`config.mk`:
```
export PLATFORM = ihp-sg13g2
export DESIGN_NAME = dict_update_ctrl
export DESIGN_NICKNAME = d
export VERILOG_FILES = /design/src/rtl/dict_ctrl_pkg.sv /design/src/rtl/stage_fifo2.sv /design/src/rtl/dict_update_ctrl.sv
export SDC_FILE = /design/constraint.sdc
export NUM_CORES = 1
export LEC_CHECK = 0
export ABC_AREA = 0
export BUFFER_PORTS_ARGS = -buffer_cell sg13g2_buf_2
export CORE_UTILIZATION = 55
export CTS_BUF_LIST = sg13g2_buf_4 sg13g2_buf_8
export CTS_CLUSTER_SIZE = 6
export DETAILED_ROUTE_END_ITERATION = 10
export PLACE_DENSITY = 0.87
export SYNTH_ARGS = -nofsm -noshare
export SYNTH_HDL_FRONTEND = slang
export SYNTH_HIERARCHICAL = 1
export SYNTH_SLANG_ARGS = --single-unit
```
`constraint.sdc`:
```
create_clock -name i_clk -period 1.4 [get_ports i_clk]
set_input_delay 0 -clock i_clk [delete_from_list [all_inputs] [get_ports i_clk]]
set_output_delay 0 -clock i_clk [all_outputs]
set_load 0.02 [all_outputs]
```
`src/rtl/dict_ctrl_pkg.sv`:
```
// Shared types and constants for the dictionary update controller.
package dict_ctrl_pkg;

  typedef enum logic [1:0] {
    IDLE,
    RUN,
    DRAIN,
    DONE
  } ctrl_state_e;

  localparam logic BANK1 = 1'b0;
  localparam logic BANK2 = 1'b1;

endpackage

```
`src/rtl/stage_fifo2.sv`:
```
// Small staging queue: 0-2 pushes and 0-2 pops per cycle, exposes head, head+1 and count.
module stage_fifo2 #(
  parameter int unsigned DATA_WIDTH = 32,
  parameter int unsigned DEPTH      = 4,
  parameter int unsigned CW         = $clog2(DEPTH) + 1
) (
  input  logic                  i_clk,
  input  logic                  i_reset,
  input  logic [1:0]            i_push_n,
  input  logic [DATA_WIDTH-1:0] i_push_d0,
  input  logic [DATA_WIDTH-1:0] i_push_d1,
  input  logic [1:0]            i_pop_n,
  output logic [DATA_WIDTH-1:0] o_head,
  output logic [DATA_WIDTH-1:0] o_head1,
  output logic [CW-1:0]         o_count
);

  localparam int unsigned AW = $clog2(DEPTH);

  logic [DATA_WIDTH-1:0] r_mem [DEPTH];
  logic [AW-1:0]         r_rd;
  logic [AW-1:0]         r_wr;
  logic [CW-1:0]         r_count;
  logic [AW-1:0]         w_rd1;
  logic [AW-1:0]         w_wr1;

  // DEPTH is a power of two, so plain AW-bit arithmetic wraps the pointers.
  assign w_rd1 = r_rd + AW'(1);
  assign w_wr1 = r_wr + AW'(1);

  always_ff @(posedge i_clk) begin
    if (i_push_n != 2'd0) r_mem[r_wr]  <= i_push_d0;
    if (i_push_n == 2'd2) r_mem[w_wr1] <= i_push_d1;
  end

  always_ff @(posedge i_clk or negedge i_reset) begin
    if (!i_reset) begin
      r_rd    <= '0;
      r_wr    <= '0;
      r_count <= '0;
    end else begin
      r_rd    <= r_rd + AW'(i_pop_n);
      r_wr    <= r_wr + AW'(i_push_n);
      r_count <= r_count + CW'(i_push_n) - CW'(i_pop_n);
    end
  end

  assign o_head  = r_mem[r_rd];
  assign o_head1 = r_mem[w_rd1];
  assign o_count = r_count;

endmodule

```
`src/rtl/dict_update_ctrl.sv`:
```
// Stages decoded words and steers them into the dual-bank dictionary in arrival order.
module dict_update_ctrl
  import dict_ctrl_pkg::*;
#(
  parameter int unsigned DATA_WIDTH  = 32,
  parameter int unsigned STAGE_DEPTH = 4,
  parameter int unsigned CNT_WIDTH   = 16
) (
  input  logic                  i_clk,
  input  logic                  i_reset,
  input  logic                  i_start,
  input  logic                  i_hold,
  input  logic                  in_valid,
  output logic                  in_ready,
  input  logic [1:0]            in_push,
  input  logic [DATA_WIDTH-1:0] in_word0,
  input  logic [DATA_WIDTH-1:0] in_word1,
  input  logic                  in_last,
  output logic                  wr,
  output logic [DATA_WIDTH-1:0] w_data,
  output logic                  wr2,
  output logic [DATA_WIDTH-1:0] w_data2,
  output logic                  o_busy,
  output logic                  o_blk_done,
  output logic [CNT_WIDTH-1:0]  o_push_cnt
);

  localparam int unsigned CW = $clog2(STAGE_DEPTH) + 1;

  ctrl_state_e           r_state;
  logic                  r_bank_sel;
  logic [CNT_WIDTH-1:0]  r_push_cnt;

  logic [CW-1:0]         w_count;
  logic [CW-1:0]         w_free;
  logic [DATA_WIDTH-1:0] w_head;
  logic [DATA_WIDTH-1:0] w_head1;
  logic                  w_accept;
  logic [1:0]            w_push_n;
  logic [DATA_WIDTH-1:0] w_push_d0;
  logic [1:0]            w_pop_n;
  logic [CNT_WIDTH:0]    w_cnt_sum;

  assign w_free   = CW'(STAGE_DEPTH) - w_count;
  assign in_ready = (r_state == RUN) && (w_free >= CW'(2));
  assign w_accept = in_valid && in_ready;

  // A lone word1 (push=10) is compacted into the first push slot.
  assign w_push_n  = w_accept ? ({1'b0, in_push[0]} + {1'b0, in_push[1]}) : 2'd0;
  assign w_push_d0 = in_push[0] ? in_word0 : in_word1;

  always_comb begin
    w_pop_n = 2'd0;
    if (!i_hold) begin
      if (w_count >= CW'(2))      w_pop_n = 2'd2;
      else if (w_count == CW'(1)) w_pop_n = 2'd1;
    end
  end

  stage_fifo2 #(
    .DATA_WIDTH (DATA_WIDTH),
    .DEPTH      (STAGE_DEPTH),
    .CW         (CW)
  ) u_stage (
    .i_clk     (i_clk),
    .i_reset   (i_reset),
    .i_push_n  (w_push_n),
    .i_push_d0 (w_push_d0),
    .i_push_d1 (in_word1),
    .i_pop_n   (w_pop_n),
    .o_head    (w_head),
    .o_head1   (w_head1),
    .o_count   (w_count)
  );

  always_comb begin
    wr      = 1'b0;
    wr2     = 1'b0;
    w_data  = '0;
    w_data2 = '0;
    if (w_pop_n == 2'd2) begin
      wr  = 1'b1;
      wr2 = 1'b1;
      if (r_bank_sel == BANK1) begin
        w_data  = w_head;
        w_data2 = w_head1;
      end else begin
        w_data2 = w_head;
        w_data  = w_head1;
      end
    end else if (w_pop_n == 2'd1) begin
      if (r_bank_sel == BANK1) begin
        wr     = 1'b1;
        w_data = w_head;
      end else begin
        wr2     = 1'b1;
        w_data2 = w_head;
      end
    end
  end

  assign w_cnt_sum = {1'b0, r_push_cnt} + (CNT_WIDTH + 1)'(wr) + (CNT_WIDTH + 1)'(wr2);

  always_ff @(posedge i_clk or negedge i_reset) begin
    if (!i_reset) begin
      r_state    <= IDLE;
      r_bank_sel <= BANK1;
      r_push_cnt <= '0;
    end else begin
      if (w_pop_n == 2'd1) r_bank_sel <= ~r_bank_sel;

      if (r_state == IDLE && i_start) r_push_cnt <= '0;
      else if (w_cnt_sum[CNT_WIDTH])  r_push_cnt <= '1;
      else                            r_push_cnt <= w_cnt_sum[CNT_WIDTH-1:0];

      case (r_state)
        IDLE:    if (i_start) r_state <= RUN;
        RUN:     if (w_accept && in_last) r_state <= DRAIN;
        DRAIN:   if (w_count == '0) r_state <= DONE;
        DONE:    r_state <= IDLE;
        default: r_state <= IDLE;
      endcase
    end
  end

  assign o_busy     = (r_state != IDLE);
  assign o_blk_done = (r_state == DONE);
  assign o_push_cnt = r_push_cnt;

endmodule

```
==> flow_metrics.py <==
metrics = {
    "setup_path": {
        "crit_arrival_ps": 1980,
        "crit_buf_inv": 4,
        "crit_chain": "nor2b_1 -> a221oi_1 -> and2_2 -> and3_2 -> nand2b_2 -> buf_1 -> nor3_2 -> buf_2 -> buf_8 -> buf_1 -> nand2_1 -> o21ai_1",
        "cpMostUsedCell": "buf_1",
        "path_delay_family": "simple AND/OR/NAND/NOR gates",
        "start_kind": "flip-flop",
        "regToRegSetupSlack_ps": -410,
        "crit_path_end_kind": "flip-flop",
        "crit_path_top_delay_cell": "dfrbpq_2",
        "critPathMaxStageDelay_ps": 200,
        "cp_max_fo": 7,
        "cp.required_ps": 1570,
        "path_class": "flip-flop to flip-flop",
    },
    "clock_tree": {
        "cts_buffers": 49,
        "clk_latency_ps": 310,
        "clock-sinks": 154,
        "cts_tree": "built",
        "cts_buffer_depth": 3,
        "cts.clk_slew.worst_paths_ps": 30,
        "clock-root-buffer": "buf_8",
        "cts_max_level": 5,
    },
    "layout": {
        "nNetsFinal": 1791,
        "fin_area_um2": 28400,
        "drive_gt1_share_pct": 34.7,
        "finalNonFillerCells": 1724,
        "final_util_pct": 80.8,
        "n_antenna_cell": 0,
        "areaGrowthSynthToFinish_pct": 42.5,
    },
    "detailed_routing": {
        "drc": 0,
        "metal2Wirelength_mm": 31.1,
        "maxUsedRoutingLayer": "Metal5",
        "drt_pass1_iterations": 5,
        "via_count": 12031,
        "viasPerCell": 6.98,
        "drt_iter0_markers": 1132,
        "wl_metal4_mm": 7.03,
        "wl_per_cell_um": 35.0,
        "wl_mm": 60.3,
        "metal3_length_mm": 22.1,
        "ant_nets": 0,
    },
    "timing": {
        "slew_violations": 0,
        "skew_ps": 10.3,
        "slew-limit-headroom_pct": 88.5,
        "setup_ws_ps": -407,
        "period_share_pct": 129,
        "setup_violations": 154,
        "rsz0062_at_grt": "true",
        "drv_fanout": 1,
        "hold_violations": 0,
        "min_period_ps": 1810,
        "worstMarginPinSlew_ps": 290,
        "max_freq_ghz": 0.554,
        "whs_ps": 71.3,
    },
    "place": {
        "dpl_cell_area_um2": 22800,
        "hpwl_mm": 33.4,
        "dp_slack_ps": -247,
        "place.port_buffers": 156,
        "gp_congestion": 0.505,
        "dp.cells": 1568,
    },
    "global_route": {
        "grt_max_degree": 17,
        "first_global_vias": 10490,
        "gr-total-overflow": 0,
        "grt_pass1_wl_mm": 75.9,
        "antenna_found_initial": 0,
        "grtUsageTotal_pct": 12.7,
    },
    "power_and_ir_drop": {
        "pwr_density_cell_nw_per_um2": 956,
        "p_leak_nw": 774,
        "max-vdd-ir-drop_mv": 22.8,
    },
    "logic_synthesis": {
        "synth_area_um2": 19900,
        "yosysWarnings": 4,
        "netlist-cell-type-count": 36,
        "post_synth_main_area_contributors": "dfrbpq_1, mux4_1, a21oi_1, nor2b_1, o21ai_1",
        "ys_seq_area_share_pct": 37.9,
        "yosys.area.top_type": "dfrbpq_1",
        "ys_ff_latch": 154,
        "synth_top_area_share_pct": 37.9,
        "postSynthAreaPerCell_um2": 16.6,
        "synthCells": 1196,
    },
    "die": {
        "die_area_um2": 50700,
        "core_area_um2": 35100,
        "die_h_um": 225,
        "initial_utilization_pct": 56.7,
        "die_w_um": 225,
        "taps": 0,
        "ios": 157,
        "num_rows": 49,
    },
    "outcome": {
        "status": "finished with violations",
        "violations": "max-fanout violations, negative setup slack",
    },
    "worst_hold_path": {
        "hold_class": "input port to flip-flop",
    },
    "job": {
        "maxCapViolations": 0,
    },
}
==> per-stage QoR <==
stage / total power, mW / setup TNS (ps)
after global placement: 19.1 / -10580
after CTS: 24.3 / -19620
after global routing: 28.1 / -56020
final: 27.1 / -42890
after floorplan: 16.9 / -27120
after detailed placement: 19.6 / -24210
==> flip-flops by register name (all words and copies together), names as in the netlist <==
signal / count
r_bank_sel: 1
r_state: 2
u_stage/r_rd: 2
u_stage/r_wr: 2
o_push_cnt: 16
u_stage/o_count: 3
u_stage/r_mem: 128
==> final timing paths <==
check                      cells after the start                     startpoint                             end
max in group asynchronous                      4                        i_reset       u_stage/r_wr[1]$_DFF_PN0_
max                                           12   u_stage/o_count[1]$_DFF_PN0_  u_stage/r_mem[0][26]$_DFFE_PP_
max reg2reg                                   12   u_stage/o_count[1]$_DFF_PN0_  u_stage/r_mem[0][26]$_DFFE_PP_
min                                            4                   in_word0[19]  u_stage/r_mem[0][19]$_DFFE_PP_
min reg2reg                                    2  u_stage/r_mem[3][8]$_DFFE_PP_   u_stage/r_mem[3][8]$_DFFE_PP_
min in group asynchronous                      2                        i_reset         o_push_cnt[2]$_DFF_PN0_
==> area by class of cell <==
class	instances	area, um^2
multi-input combinational	922	11200
sequential	154	7550
timing repair buffer	453	7410
fill	1080	6750
clock buffer	49	1160
tie	128	929
inverter	11	59.9
clock inverter	7	38.1
==> cell usage after synthesis, drive strengths merged <==
master and instances:
nand3b 1, xor2 12, inv 11, tiehi 1
dfrbpq 154, nor3 9, nand3 5, o21ai 132
mux4 64, or2 2, mux2 33, nor2 74
a21o 4, nand2b 8, buf 108, a21oi 207
and4 6, and3 4, and2 9, xnor2 10
a22oi 1, nand2 136, nor2b 196, nand4 6
a221oi 3
==> placed cells by master (no fill, tap or decap), types with 6 or more instances in the layout <==
master           n
nor2b_2         35
inv_1           18
buf_8          119
mux2_1          33
nand2b_1         6
nand4_1          6
nor2_1          58
xnor2_1         10
buf_2          193
and2_1           7
buf_1           84
a21oi_2         56
a21oi_1        151
buf_4           11
dlygate4sd3_1   37
o21ai_1        132
tiehi          128
buf_16          58
dfrbpq_1       149
nor2_2          16
xor2_1          12
mux4_1          64
nor2b_1        161
nand2_2         92
nand2_1         44
==> power breakdown <==
part | internal [mW] | switching, mW
Sequential | 8.43 | 1.20
Combinational | 7.18 | 6.18
Clock | 2.58 | 1.55
==> tightest hold or removal path, stage by stage <==
cell,delay [ps]
buf_2,60
mux2_1,150
a21oi_1,80
o21ai_1,50
==> cell families (layout without fill, tap and decap cells) <==
family | count (synthesis) | count (layout) | synth area share [%]
mux | 97 | 97 | 15.3
compound gates | 347 | 347 | 16.0
flops | 154 | 154 | 37.9
buf+inv | 119 | 520 | 9.86
other cells | 1 | 128 | 0.0365
simple gates | 456 | 456 | 19.3
xor+xnor | 22 | 22 | 1.60
==> metal layers <==
metal | track usage [%] | up-vias
Metal3 | 17.0 | 912
Metal4 | 1.01 | 7
Metal2 | 35.0 | 5835
Metal5 | 0 | -
Metal1 | - | 5277
==> repair_timing <==
action / 4_1_cts / 5_1_grt
hold buffers: 37 / 0
pin swaps: 25 / 63
endpoints found under the hold margin: 139 / 0
setup endpoints to repair: 190 / 201
resized for setup: 188 / 215
setup buffers: 33 / 36
(Power assumes the default switching activity.)
